<file path="src/rtl/draw_pkg.sv">
// -----------------------------------------------------------------------------
// draw_pkg
// Shared definitions for the HUD draw path: BCD digit type, the code the
// sprite stage substitutes for blanked digits, and the converter FSM states.
// No ports (package).
// -----------------------------------------------------------------------------
package draw_pkg;

    localparam int DIGIT_W = 4;

    typedef logic [DIGIT_W-1:0] bcd_t;

    // Substituted for a digit by the sprite stage when its BlankMask bit is set.
    localparam bcd_t BLANK_CODE = 4'hF;

    typedef enum logic [1:0] {
        ST_IDLE,
        ST_SHIFT,
        ST_DONE
    } conv_state_e;

endpackage

</file>
<file path="src/rtl/bcd_dabble_step.sv">
// -----------------------------------------------------------------------------
// bcd_dabble_step
// One combinational double-dabble iteration on a {BCD, BIN} shift register:
// every BCD nibble >= 5 gets +3 (4-bit, no carry into the next nibble), then
// the whole register shifts left by one. The bit leaving the MSD is dropped.
// Ports:
//   sh_i  in   NUM_DIGIT*4+BIN_W   current shift register {BCD field, BIN field}
//   sh_o  out  NUM_DIGIT*4+BIN_W   register after add-3 and left shift
// -----------------------------------------------------------------------------
module bcd_dabble_step
    import draw_pkg::*;
#(
    parameter int NUM_DIGIT = 3,
    parameter int BIN_W     = 10
) (
    input  logic [NUM_DIGIT*DIGIT_W+BIN_W-1:0] sh_i,
    output logic [NUM_DIGIT*DIGIT_W+BIN_W-1:0] sh_o
);

    logic [NUM_DIGIT*DIGIT_W+BIN_W-1:0] adj;

    always_comb begin
        adj = sh_i;
        for (int k = 0; k < NUM_DIGIT; k++) begin
            if (sh_i[BIN_W + k*DIGIT_W +: DIGIT_W] >= 4'd5) begin
                adj[BIN_W + k*DIGIT_W +: DIGIT_W] = sh_i[BIN_W + k*DIGIT_W +: DIGIT_W] + 4'd3;
            end
        end
        sh_o = adj << 1;
    end

endmodule

</file>
<file path="src/rtl/stat_bcd_converter.sv">
// -----------------------------------------------------------------------------
// stat_bcd_converter
// Sequential binary-to-BCD converter for HUD stat values. One conversion per
// Start request; results are registered and held until the next conversion
// completes, so the downstream sprite stage sees stable digits all frame.
// Ports:
//   Clk        in   1              system clock
//   Reset      in   1              synchronous active-high reset
//   Start      in   1              conversion request (level sampled)
//   Value      in   BIN_W          binary value, sampled at the load edge
//   Digits     out  NUM_DIGIT x 4  BCD digits, [NUM_DIGIT-1] is the MSD
//   BlankMask  out  NUM_DIGIT      1 = leading zero digit; bit 0 always 0
//   Overflow   out  1              last converted Value exceeded 10**NUM_DIGIT-1
//   Valid      out  1              one-cycle pulse when results update
//   Busy       out  1              conversion in flight
// -----------------------------------------------------------------------------
module stat_bcd_converter
    import draw_pkg::*;
#(
    parameter int NUM_DIGIT = 3,
    parameter int BIN_W     = $clog2(10**NUM_DIGIT)
) (
    input  logic                 Clk,
    input  logic                 Reset,
    input  logic                 Start,
    input  logic [BIN_W-1:0]     Value,
    output bcd_t [NUM_DIGIT-1:0] Digits,
    output logic [NUM_DIGIT-1:0] BlankMask,
    output logic                 Overflow,
    output logic                 Valid,
    output logic                 Busy
);

    localparam int          BCD_W   = NUM_DIGIT * DIGIT_W;
    localparam int          SH_W    = BCD_W + BIN_W;
    localparam int          CNT_W   = $clog2(BIN_W + 1);
    localparam int unsigned MAX_VAL = 10**NUM_DIGIT - 1;
    localparam logic [NUM_DIGIT-1:0] MASK_RST = {{(NUM_DIGIT-1){1'b1}}, 1'b0};

    typedef bcd_t [NUM_DIGIT-1:0] digits_t;

    // Out-of-range values report all 9s rather than a truncated conversion.
    function automatic digits_t saturate(input digits_t raw, input logic ovf);
        digits_t res;
        res = raw;
        if (ovf) begin
            for (int k = 0; k < NUM_DIGIT; k++) begin
                res[k] = 4'd9;
            end
        end
        return res;
    endfunction

    // Bit k set when digit k and every more significant digit are zero; the
    // units digit is always drawn so a value of 0 still shows "0".
    function automatic logic [NUM_DIGIT-1:0] blank_mask(input digits_t d);
        logic [NUM_DIGIT-1:0] m;
        logic                 all_zero;
        m        = '0;
        all_zero = 1'b1;
        for (int k = NUM_DIGIT - 1; k >= 1; k--) begin
            all_zero = all_zero && (d[k] == 4'd0);
            m[k]     = all_zero;
        end
        return m;
    endfunction

    conv_state_e          state_q, state_d;
    logic [CNT_W-1:0]     cnt_q, cnt_d;
    logic [SH_W-1:0]      sh_q, sh_d, sh_step;
    logic                 ovf_cur_q, ovf_cur_d;
    logic                 pend_q, pend_d;
    digits_t              digits_q, digits_d;
    logic [NUM_DIGIT-1:0] mask_q, mask_d;
    logic                 ovf_q, ovf_d;
    logic                 valid_q, valid_d;
    logic                 load;
    digits_t              result;

    bcd_dabble_step #(
        .NUM_DIGIT (NUM_DIGIT),
        .BIN_W     (BIN_W)
    ) u_step (
        .sh_i (sh_q),
        .sh_o (sh_step)
    );

    assign result = saturate(sh_q[SH_W-1 -: BCD_W], ovf_cur_q);

    always_comb begin
        state_d   = state_q;
        cnt_d     = cnt_q;
        sh_d      = sh_q;
        ovf_cur_d = ovf_cur_q;
        pend_d    = pend_q;
        digits_d  = digits_q;
        mask_d    = mask_q;
        ovf_d     = ovf_q;
        valid_d   = 1'b0;
        load      = 1'b0;

        case (state_q)
            ST_IDLE: begin
                // A Start that arrived during DONE is still served from here.
                if (Start || pend_q) begin
                    load   = 1'b1;
                    pend_d = 1'b0;
                end
            end
            ST_SHIFT: begin
                if (Start) begin
                    pend_d = 1'b1;
                end
                sh_d  = sh_step;
                cnt_d = cnt_q - CNT_W'(1);
                if (cnt_q == CNT_W'(1)) begin
                    state_d = ST_DONE;
                end
            end
            ST_DONE: begin
                valid_d  = 1'b1;
                digits_d = result;
                mask_d   = blank_mask(result);
                ovf_d    = ovf_cur_q;
                if (pend_q) begin
                    // The queued request samples Value now, at its own load edge.
                    load   = 1'b1;
                    pend_d = 1'b0;
                end else begin
                    state_d = ST_IDLE;
                    pend_d  = Start;
                end
            end
            default: begin
                state_d = ST_IDLE;
            end
        endcase

        if (load) begin
            state_d   = ST_SHIFT;
            sh_d      = {{BCD_W{1'b0}}, Value};
            cnt_d     = CNT_W'(BIN_W);
            ovf_cur_d = (32'(Value) > MAX_VAL);
        end
    end

    always_ff @(posedge Clk) begin
        if (Reset) begin
            state_q   <= ST_IDLE;
            cnt_q     <= '0;
            sh_q      <= '0;
            ovf_cur_q <= 1'b0;
            pend_q    <= 1'b0;
            digits_q  <= '0;
            mask_q    <= MASK_RST;
            ovf_q     <= 1'b0;
            valid_q   <= 1'b0;
        end else begin
            state_q   <= state_d;
            cnt_q     <= cnt_d;
            sh_q      <= sh_d;
            ovf_cur_q <= ovf_cur_d;
            pend_q    <= pend_d;
            digits_q  <= digits_d;
            mask_q    <= mask_d;
            ovf_q     <= ovf_d;
            valid_q   <= valid_d;
        end
    end

    assign Digits    = digits_q;
    assign BlankMask = mask_q;
    assign Overflow  = ovf_q;
    assign Valid     = valid_q;
    assign Busy      = (state_q != ST_IDLE);

endmodule

</file>
<file path="config.mk">
export PLATFORM = ihp-sg13g2
export DESIGN_NAME = stat_bcd_converter
export DESIGN_NICKNAME = d
export VERILOG_FILES = /design/src/rtl/draw_pkg.sv /design/src/rtl/bcd_dabble_step.sv /design/src/rtl/stat_bcd_converter.sv
export SDC_FILE = /design/constraint.sdc
export NUM_CORES = 1
export LEC_CHECK = 0
export ABC_AREA = 0
export BUFFER_PORTS_ARGS = -buffer_cell sg13g2_buf_4
export CAP_MARGIN = 40
export CORE_UTILIZATION = 55
export CTS_CLUSTER_DIAMETER = 60
export DETAILED_ROUTE_END_ITERATION = 10
export PLACE_DENSITY = 0.78
export SETUP_SLACK_MARGIN = 0.02
export SLEW_MARGIN = 40
export SYNTH_ARGS = -nofsm -noshare
export SYNTH_HDL_FRONTEND = slang
export SYNTH_SLANG_ARGS = --single-unit
</file>
<file path="constraint.sdc">
create_clock -name Clk -period 1.2 [get_ports Clk]
set_input_delay 0.24 -clock Clk [delete_from_list [all_inputs] [get_ports Clk]]
set_output_delay 0.24 -clock Clk [all_outputs]
set_load 0.005 [all_outputs]
</file>
-- After elaboration in Yosys (flattened, before gate mapping)
Cells that the tools add are included.
- bits in registers: 46
- input port bits: 13
- word-level logic and storage cells: 65
- add/subtract/negate cells: 4
- magnitude comparators: 4
- equality and inequality tests: 10
- mux-type cells: 20
- bitwise logic cells: 1
- reductions and logical operators: 12
- operators with widths (kind ; number):
    $mux 10 ; 2
    $mux 4 ; 4
    $ge 4x3->1 const B ; 3
    $mux 12 ; 1
    $gt 10x10->1 const B ; 1
    $ne 2x2->1 const B ; 5
    $reduce_and 3->1 ; 3
    $add 4x2->4 const B ; 2
    $logic_not 4->1 ; 2
    $mux 1 ; 7
    $ne 3x3->1 const B ; 2
    $pmux 2 s3 ; 1
    $eq 4x1->1 const B ; 1
    $mux 2 ; 2
    $reduce_bool 2->1 ; 2
    $sub 4x1->4 const B ; 1
    $add 3x2->3 const B ; 1
    $mux 3 ; 1
    $pmux 1 s3 ; 1
    $reduce_bool 3->1 ; 1
    $eq 2x1->1 const B ; 1
    $eq 2x2->1 const B ; 1
    $logic_not 2->1 ; 1
    $pmux 1 s2 ; 1
    4 further kinds ; 4

-- Longest topological paths before layout
Gate-level depths: netlist of run 1.
- word-level depth: 5
- depth in mapped cells: 7

-- Hierarchy
A second synthesis of run 1 with hierarchy kept.
- cell total of the unflattened synthesis: 276
- area, all modules: 4495.7 um2
- modules (own cells, without submodules) (module ; times used ; cells each ; area an instance (um2) ; sequential area each (um2)):
    stat_bcd_converter ; 1 ; 228 ; 4078.4 ; 2253.5
    bcd_dabble_step ; 1 ; 48 ; 417.3 ; 0.0

-- Worst setup path after synthesis of run 1
OpenSTA, ideal clock, no wires.
- path type: reg-to-reg
- start point: reg state_q[1]
- end point: reg ovf_cur_q
- library setup time: 124 ps
- arrival: 788 ps
- data required time: 1076 ps
- setup slack: 288 ps
- cell stages (with the launch flop): 7
- path buffers: 2
- clock period less this slack: 912 ps
- cells stage by stage: dfrbpq_1 -> buf_8 -> nand2b_2 -> a21o_1 -> buf_8 -> or3_1 -> a21oi_2
- word-level cells in the longest chain between the ends: 2
- ends and longest elaborated chain (element ; line ; text):
    from (decl) ; stat_bcd_converter.sv:68 ; conv_state_e state_q, state_d;
    from (signal assigned) ; stat_bcd_converter.sv:159 ; state_q <= state_d;
    $eq 2x2->1 / $logic_not 2->1 (equally long branches) ; stat_bcd_converter.sv:102 ; case (state_q)
    $pmux 1 s2 * ; stat_bcd_converter.sv:102 ;
    to (signal assigned) ; stat_bcd_converter.sv:162 ; ovf_cur_q <= ovf_cur_d;
    to (decl) ; stat_bcd_converter.sv:71 ; logic ovf_cur_q, ovf_cur_d;
Mark *: on every way between the ends. The rest lies on a longest branch, timed or not.
A chain may end at the register's enable or synchronous reset.

-- Worst setup path in the final report of run 1
- start point: reg state_q[0]
- end point: out Busy
- word-level cells in the longest chain between the ends: 1
- ends and longest elaborated chain (element ; line ; text):
    $reduce_bool 2->1 ; stat_bcd_converter.sv:175 ; assign Busy = (state_q != ST_IDLE);
    to (decl) ; stat_bcd_converter.sv:31 ; output logic Busy
No other way between the ends.

==> results.py, run 1 <==
metrics = {
    "synthesis": {
        "yosysMostFrequentCell": "dfrbpq_1",
        "synth_ff_type": "dfrbpq_1",
        "syn_avg_cell_area_sq_um": 16.9,
        "syn_inst": 251,
        "synth-seq-cells": 46,
        "ys_types": 31,
        "yosysWarnings": 1,
        "yosysTopAreaCellShare_pct": 53.0,
        "synth_top_area_cell": "dfrbpq_1",
        "netlist_area_sq_mm": 0.00425,
        "synth.area.top_cells": "dfrbpq_1 (53%), a21oi_1 (5.1%), nor2_1 (4.6%)",
        "synth_commonest_cells": "dfrbpq_1 (46), nor2_1 (27), a21oi_1 (24)",
        "yosysSeqAreaShare_pct": 53.0,
    },
    "die": {
        "rows": 22,
        "io_pins": 31,
        "die_w_um": 123,
        "coreArea_sq_mm": 0.00726,
        "die_h_um": 123,
        "taps": 0,
        "dieArea_sq_mm": 0.0151,
        "start_util_pct": 58.5,
    },
    "global_route": {
        "overflow": 0,
        "antenna_found_initial": 0,
        "grt_pass1_wl_mm": 12.0,
        "grt_max_degree": 9,
        "grt_use_total_pct": 7.04,
        "grt_pass1_vias": 1948,
    },
    "routing": {
        "first_pass_iters": 4,
        "route.detailed.drc": 0,
        "vias_per_cell": 5.62,
        "post_drt_wl_per_cell_um": 21.0,
        "drt-initial-drc-count": 102,
        "wirelength_mm": 7.19,
        "drtAntennaViolNets": 0,
        "via_count": 1922,
    },
    "clocking": {
        "ctsRootBufferMaster": "buf_4",
        "cts.path.max_buffers": 2,
        "cts_sinks": 46,
        "insertion_delay_ns": 0.24,
        "clk_pin_slew_ns": 0.04,
        "cts_tree": "done",
        "cts_buffers": 9,
        "htreeDepth": 3,
        "hold_buffers": 0,
    },
    "sta": {
        "final_max_slew_viol_count": 0,
        "fin_worst_skew_ns": 0.00504,
        "fin_crit_ns": 1.07,
        "drv_fanout": 0,
        "fin_setup_tns_ns": 0,
        "timing.fmax_mhz": 938,
        "relSlewSlack_pct": 87.5,
        "whs_ns": 0.175,
        "setup_viol": 0,
        "min_period_over_period_pct": 88.8,
        "rsz0062_at_grt": "no",
        "setup_ws_ns": 0.134,
        "tightest_slew_ns": 0.313,
        "finalHoldViolCount": 0,
    },
    "setup_path": {
        "cpPeakStageDelay_ns": 0.25,
        "crit_family": "flip-flops",
        "ff2ff_path_depth": 5,
        "worstPathArrival_ns": 0.83,
        "cp_slowest_cell": "dfrbpq_1",
        "worst-path-buf-inv": 2,
        "required_ns": 0.96,
        "worstPathMaxFanout": 7,
        "path_cells": "buf_1, or2_1, buf_4",
        "start_kind": "flip-flop",
        "cp.depth": 3,
        "worst_setup_path_end_kind": "output pin",
        "worstSetupPathType": "flip-flop to output pin",
    },
    "outcome": {
        "status": "completed",
    },
    "job": {
        "maxCapViolations": 0,
    },
    "layout": {
        "post-route-util_pct": 70.7,
        "layout-drive-gt1-share_pct": 14.6,
        "stdcell_count": 342,
        "final_area_sq_mm": 0.00514,
        "final_nets": 355,
        "antennaDiodeCount": 0,
        "synthToLayoutAreaGrowth_pct": 20.9,
    },
    "pwr": {
        "power_mw": 3.04,
        "leakage_nw": 157,
        "peakVddDrop_uv": 4490,
        "power_density_mw_per_mm2": 592,
    },
    "place": {
        "dp_slack_ns": 0.0997,
        "port_buffers": 29,
        "dp_hpwl_mm": 5.56,
        "place_inst": 331,
        "post_dp_cell_area_sq_mm": 0.00500,
        "place.gp.congestion": 0.470,
    },
    "hold_path": {
        "min_path_cells": 3,
        "hold_class": "input port to flip-flop",
    },
}
registers in the layout, indices dropped and copies added, names as in the netlist:
signal / flops
Overflow: 1
Valid: 1
Digits: 12
BlankMask: 2
cnt_q: 4
state_q: 2
sh_q: 22
ovf_cur_q: 1
pend_q: 1
timing repair:
action / in CTS / in global routing
setup endpoints to repair: 0 / 1
setup buffers: 0 / 0
endpoints found under the hold margin: 0 / 0
gates resized for setup: 0 / 1
cell type report:
class                      count  area (sq um)
sequential                    46          2250
fill                         362          2130
multi-input combinational    178          1770
timing repair buffer          50           579
tie                           47           341
clock buffer                   9           131
inverter                      10          54.4
clock inverter                 2          10.9
kinds of logic after synthesis:
group | share of synthesized area, %
AO/OA/AOI/OAI | 15.1
other | 0.341
XOR/XNOR | 1.71
multiplexers | 3.41
AND/OR/NAND/NOR | 21.4
buffers and inverters | 5.04
flip-flops | 53.0
path summary, 6_finish.rpt:
path	slack (ns)	from	to
min reg2reg	0.30	Digits[6]$_SDFFE_PP0P_	Digits[6]$_SDFFE_PP0P_
max	0.13	state_q[0]$_SDFFE_PP0P_	Busy
min	0.18	Value[0]	sh_q[0]$_SDFFE_PP0P_
max reg2reg	0.15	state_q[1]$_SDFFE_PP0P_	sh_q[16]$_SDFFE_PP0P_
worst min-delay path: cells and delay by family:
kind                   cells  cell delay, ns
AND/OR/NAND/NOR            1            0.03
buffers and inverters      1            0.06
AO/OA/AOI/OAI              1            0.05
layout by cell type, fill, tap and decap left out, drive strengths merged:
master  synthesis  routed
a21o            1       1
a21oi          27      27
a221oi          6       6
a22oi          10      10
and2            3       3
buf            15      59
dfrbpq         46      46
inv            10      12
mux2            8       8
nand2          23      23
nand2b          5       5
nand3           6       6
nand3b         10      10
nand4           1       1
nor2           27      27
nor2b           4       4
nor3           17      17
nor4            1       1
o21ai          19      19
or2             4       4
or3             1       1
tiehi           1      46
tielo           1       1
xnor2           5       5
report_power, final:
group          total (mW)  switching (mW)  internal, mW
Combinational       0.250           0.142         0.108
Clock               0.606           0.325         0.280
Sequential           2.19          0.0434          2.14
layer usage:
layer	GRT usage (%)	wire length [um]	vias up
Metal2	19.5	3980	830
Metal5	0	0	-
Metal3	9.72	2880	46
Metal1	-	-	1046
Metal4	0.276	330	0
Note: power is estimated with default switching activity, not from simulation.
==> inputs of run 2 (changes only) <==
--- a/config.mk
+++ b/config.mk
@@ -8,10 +8,13 @@
 export ABC_AREA = 0
 export BUFFER_PORTS_ARGS = -buffer_cell sg13g2_buf_4
 export CAP_MARGIN = 40
+export CORE_ASPECT_RATIO = 1.1
 export CORE_UTILIZATION = 55
 export CTS_CLUSTER_DIAMETER = 60
 export DETAILED_ROUTE_END_ITERATION = 10
+export GPL_TIMING_DRIVEN = 0
 export PLACE_DENSITY = 0.78
+export RECOVER_POWER = 25
 export SETUP_SLACK_MARGIN = 0.02
 export SLEW_MARGIN = 40
 export SYNTH_ARGS = -nofsm -noshare
==> run 2 against run 1 <==
Total power increased by 2.2%. Via count increased by 4.8%. Clock-buffer cell count unchanged. Critical endpoint is now sh_q[14]$_SDFFE_PP0P_. Highest routed layer unchanged.
==> results.py, run 2 (synthesized netlist as in run 1, its figures left out) <==
metrics = {
    "global_route": {
        "overflow": 0,
        "antenna_found_initial": 0,
        "grt_pass1_vias": 2016,
        "grt_pass1_wl_mm": 12.8,
        "grt_max_degree": 9,
        "grt_use_total_pct": 7.75,
    },
    "layout": {
        "final_nets": 368,
        "synthToLayoutAreaGrowth_pct": 27.4,
        "final_cell_mix": "dfrbpq_1 (46), tiehi (46), nor2_1 (27), buf_4 (27), nand2_1 (23)",
        "stdcell_count": 355,
        "regMostFlops": "sh_q",
        "antennaDiodeCount": 0,
        "post-route-util_pct": 71.5,
        "largest_register_ff_count": 22,
        "layout-drive-gt1-share_pct": 15.2,
    },
    "sta": {
        "timing.fmax_mhz": 896,
        "rsz0062_at_grt": "no",
        "min_period_over_period_pct": 93.0,
        "setup_ws_ns": 0.0841,
        "setup_viol": 0,
        "finalHoldViolCount": 0,
        "drv_fanout": 0,
        "fin_worst_skew_ns": 0.00737,
        "fin_crit_ns": 1.12,
        "final_max_slew_viol_count": 0,
        "relSlewSlack_pct": 87.7,
        "tightest_slew_ns": 0.309,
    },
    "routing": {
        "wl_metal4_um": 560,
        "drt-metal2-wl_mm": 4.62,
        "route.detailed.drc": 0,
        "drt-initial-drc-count": 141,
        "wl_metal3_mm": 3.04,
        "post_drt_wl_per_cell_um": 23.1,
        "drtAntennaViolNets": 0,
        "via_count": 2015,
        "first_pass_iters": 4,
        "vias_per_cell": 5.68,
        "wirelength_mm": 8.22,
    },
    "setup_path": {
        "r2r_end": "sh_q[14]$_SDFFE_PP0P_",
        "worstPathArrival_ns": 1.22,
        "required_ns": 1.30,
        "startpoint": "state_q[1]$_SDFFE_PP0P_",
        "rrSetupSlack_ns": 0.08,
        "ff2ff_path_depth": 9,
        "worst_setup_path_end_kind": "flip-flop",
        "worstSetupPathType": "flip-flop to flip-flop",
        "start_kind": "flip-flop",
        "r2r-start": "state_q[1]$_SDFFE_PP0P_",
        "worstPathMaxFanout": 8,
    },
    "clocking": {
        "clk_pin_slew_ns": 0.05,
        "cts_tree": "done",
        "cts_buffers": 9,
        "htreeDepth": 3,
        "ctsRootBufferMaster": "buf_4",
        "cts_sinks": 46,
        "cts.path.max_buffers": 2,
        "insertion_delay_ns": 0.23,
    },
    "pwr": {
        "leakage_nw": 161,
        "intPower_mw": 2.57,
        "combPwrFrac_pct": 10.2,
        "power_mw": 3.11,
        "peakVddDrop_uv": 5310,
        "power_switching_uw": 534,
        "power_density_mw_per_mm2": 574,
        "p_clk_share_pct": 19.5,
        "swShare_pct": 17.2,
        "seqPwrFrac_pct": 70.2,
    },
    "die": {
        "start_util_pct": 56.1,
        "io_pins": 31,
        "die_w_um": 119,
        "rows": 24,
        "die_h_um": 127,
        "taps": 0,
        "coreArea_sq_mm": 0.00758,
        "dieArea_sq_mm": 0.0151,
    },
    "hold_path": {
        "min_from": "Value[7]",
        "hold_end": "sh_q[7]$_SDFFE_PP0P_",
        "min_path_cells": 3,
        "hold_class": "input port to flip-flop",
    },
    "job": {
        "maxCapViolations": 0,
    },
    "place": {
        "place.gp.congestion": 0.469,
        "dp_hpwl_mm": 6.10,
        "port_buffers": 29,
        "place_inst": 339,
        "dp_slack_ns": -0.327,
    },
    "outcome": {
        "status": "completed",
    },
}
run 2: power by group through the flow:
| stage | Clock (mW) | Combinational [mW] | Sequential [mW] |
|---|---|---|---|
| after floorplan | 0 | 0.184 | 2.20 |
| after global placement | 0 | 0.252 | 2.21 |
| after detailed placement | 0 | 0.274 | 2.21 |
| after CTS | 0.624 | 0.291 | 2.18 |
| after global routing | 0.679 | 0.351 | 2.19 |
| final | 0.607 | 0.317 | 2.18 |
run 2: layout make-up:
class / count / area [sq um]
sequential: 46 / 2250
inverter: 10 / 54.4
timing repair buffer: 49 / 680
fill: 384 / 2160
clock inverter: 2 / 10.9
tie: 47 / 341
buffer: 14 / 160
clock buffer: 9 / 131
multi-input combinational: 178 / 1790
run 2: metal layers:
| metal | up-vias | part of all wire, % | track usage (%) |
|---|---|---|---|
| Metal1 | 1073 | - | - |
| Metal2 | 859 | 56 | 21.6 |
| Metal3 | 83 | 37 | 10.4 |
| Metal4 | 0 | 6.8 | 0.605 |
| Metal5 | - | 0 | 0 |
run 2: through the flow:
stage / hold slack, ns / setup TNS (ns) / instance area [sq um]
CTS: 0.175 / 0 / 5330
floorplan: 0.269 / 0 / 4580
global placement: 0.278 / 0 / 5000
detailed placement: 0.291 / -5.00 / 5100
finish: 0.186 / 0 / 5420
global route: 0.171 / 0 / 5420
run 2: how the worst max path moves through the flow:
stage	to	slack, ns	depth (start not counted)
floorplan	ovf_cur_q$_SDFFE_PP0P_	0.29	6
global placement	Digits[3]$_SDFFE_PP0P_	0.18	4
detailed placement	sh_q[14]$_SDFFE_PP0P_	-0.33	10
CTS	sh_q[9]$_SDFFE_PP0P_	0.02	9
global route	sh_q[17]$_SDFFE_PP0P_	0.03	6
finish	sh_q[14]$_SDFFE_PP0P_	0.08	9
run 2: worst max-delay path: stages (launching register included):
cell      delay, ns
dfrbpq_1       0.22
buf_8          0.10
nand2b_2       0.09
a21o_1         0.12
buf_8          0.08
buf_8          0.07
nand2b_2       0.06
buf_8          0.09
buf_8          0.08
nor3_2         0.09
run 2: what timing repair did:
action,in CTS,in global routing
gates resized for setup,18,10
endpoints found under the setup margin,40,25
pin swaps,1,2
setup buffers,0,6
hold buffers,0,0
==> inputs of run 3 (changes only) <==
--- a/config.mk
+++ b/config.mk
@@ -10,7 +10,6 @@
 export CAP_MARGIN = 40
 export CORE_ASPECT_RATIO = 1.1
 export CORE_UTILIZATION = 55
-export CTS_CLUSTER_DIAMETER = 60
 export DETAILED_ROUTE_END_ITERATION = 10
 export GPL_TIMING_DRIVEN = 0
 export PLACE_DENSITY = 0.78
==> constraint.sdc (replaced) <==
create_clock -name Clk -period 1.36 [get_ports Clk]
set_input_delay 0.272 -clock Clk [delete_from_list [all_inputs] [get_ports Clk]]
set_output_delay 0.272 -clock Clk [all_outputs]
set_load 0.005 [all_outputs]
==> run 3 against run 2 <==
Clock power decreased by 12%. Die area unchanged. Clock-buffer cell count unchanged. Total power decreased by 13%. Clock skew about the same. Sequential share of layout area increased by 0.91 points. Non-clock buffer count decreased by 3. Wire length decreased by 2.9%. Critical path type unchanged. Highest routed layer is now Metal5.
==> results.py, run 3 (synthesized netlist as in run 1, its figures left out) <==
metrics = {
    "setup_path": {
        "worstPathMaxFanout": 8,
        "required_ns": 1.47,
        "worst_setup_path_end_kind": "flip-flop",
        "worstSetupPathType": "flip-flop to flip-flop",
        "start_kind": "flip-flop",
        "worstPathArrival_ns": 1.36,
    },
    "global_route": {
        "antenna_found_initial": 0,
        "grt_use_total_pct": 7.73,
        "overflow": 0,
        "grt_max_degree": 9,
        "grt_pass1_vias": 2016,
        "grt_pass1_wl_mm": 12.7,
    },
    "clocking": {
        "cts_tree": "done",
        "ctsRootBufferMaster": "buf_4",
        "insertion_delay_ns": 0.23,
        "hold_buffers": 0,
        "cts.path.max_buffers": 2,
        "cts_buffers": 9,
        "cts_sinks": 46,
        "clk_pin_slew_ns": 0.05,
        "htreeDepth": 3,
    },
    "layout": {
        "antennaDiodeCount": 0,
        "layout-drive-gt1-share_pct": 13.6,
        "synthToLayoutAreaGrowth_pct": 24.7,
        "largest_register_ff_count": 22,
        "final_cell_mix": "dfrbpq_1 (46), tiehi (46), nor2_1 (27), buf_4 (27), a21oi_1 (24)",
        "stdcell_count": 352,
        "final_nets": 365,
        "regMostFlops": "sh_q",
    },
    "die": {
        "die_w_um": 119,
        "start_util_pct": 56.1,
        "coreArea_sq_mm": 0.00758,
        "rows": 24,
        "taps": 0,
        "die_h_um": 127,
        "io_pins": 31,
        "dieArea_sq_mm": 0.0151,
    },
    "routing": {
        "wirelength_mm": 7.98,
        "drt-initial-drc-count": 151,
        "drtAntennaViolNets": 0,
        "route.detailed.drc": 0,
        "post_drt_wl_per_cell_um": 22.7,
        "via_count": 2011,
        "vias_per_cell": 5.71,
        "first_pass_iters": 4,
    },
    "pwr": {
        "peakVddDrop_uv": 5940,
        "leakage_nw": 164,
        "power_density_mw_per_mm2": 512,
    },
    "sta": {
        "setup_ws_ns": 0.107,
        "rsz0062_at_grt": "no",
        "fin_crit_ns": 1.25,
        "timing.fmax_mhz": 798,
        "tightest_slew_ns": 0.310,
        "relSlewSlack_pct": 87.6,
        "setup_viol": 0,
        "finalHoldViolCount": 0,
        "min_period_over_period_pct": 92.1,
        "fin_worst_skew_ns": 0.00773,
        "final_max_slew_viol_count": 0,
        "drv_fanout": 0,
    },
    "outcome": {
        "status": "completed",
    },
    "place": {
        "port_buffers": 29,
        "dp_hpwl_mm": 6.10,
        "place.gp.congestion": 0.469,
        "dp_slack_ns": -0.167,
        "place_inst": 339,
    },
    "hold_path": {
        "hold_class": "input port to flip-flop",
    },
    "job": {
        "maxCapViolations": 0,
    },
}
## run 3: cell count changes in the layout (fill, tap and decap cells not counted), sizes merged
cell  change
buf       -3
## run 3: report_power, final
part	total [mW]	internal, mW	switching [mW]
Sequential	1.93	1.89	0.0356
Clock	0.536	0.248	0.288
Combinational	0.252	0.112	0.140
Total	2.71	2.25	0.464
## run 3: timing repair
action / in CTS / in global routing
gates resized for setup: 6 / 6
pin swaps: 0 / 0
setup buffers: 0 / 2
setup endpoints to repair: 18 / 16
## run 3: final timing paths
check / start / to / slack (ns) / cells past startpoint
hold / removal: Value[7] / sh_q[7]$_SDFFE_PP0P_ / 0.21 / 3
setup / recovery: state_q[1]$_SDFFE_PP0P_ / sh_q[14]$_SDFFE_PP0P_ / 0.11 / 10
hold reg to reg: Digits[10]$_SDFFE_PP0P_ / Digits[10]$_SDFFE_PP0P_ / 0.29 / 2
setup reg to reg: state_q[1]$_SDFFE_PP0P_ / sh_q[14]$_SDFFE_PP0P_ / 0.11 / 10
## run 3: stage by stage
step           util [%]  total power [mW]  TNS [ns]  hold slack, ns  area [sq um]
5_1_grt            69.9              2.81         0           0.203          5300
3_3_place_gp       66.0              2.17         0           0.278          5000
6_report           69.9              2.71         0           0.213          5300
4_1_cts            69.4              2.72         0           0.207          5260
3_5_place_dp       67.3              2.19     -1.34           0.291          5100
2_1_floorplan         -              2.10         0           0.269          4580
## run 3: layout make-up
cell class	count	area, sq um
repair buffers	45	581
inverters	10	54.4
tie cells	47	341
flip-flops and latches	46	2250
clock buffers	9	131
fillers	394	2280
plain buffers	15	160
multi-input cells	178	1770
clock inverters	2	10.9
## run 3: layer usage
| layer | share of wire [%] | global-route usage, % | routed length, um | vias up |
|---|---|---|---|---|
| Metal2 | 53 | 21.5 | 4270 | 837 |
| Metal5 | 0.15 | 0 | 12 | - |
| Metal1 | - | - | - | 1068 |
| Metal3 | 38 | 10.4 | 3050 | 102 |
| Metal4 | 8.1 | 0.605 | 648 | 4 |
## run 3: critical path, stage by stage, from the launching register on
cell and delay [ns]:
dfrbpq_1 0.19, buf_8 0.07, buf_4 0.10, nand2b_2 0.11, a21o_1 0.13, buf_8 0.08
buf_4 0.11, nand2b_2 0.06, buf_4 0.09, buf_4 0.10, nor3_2 0.08
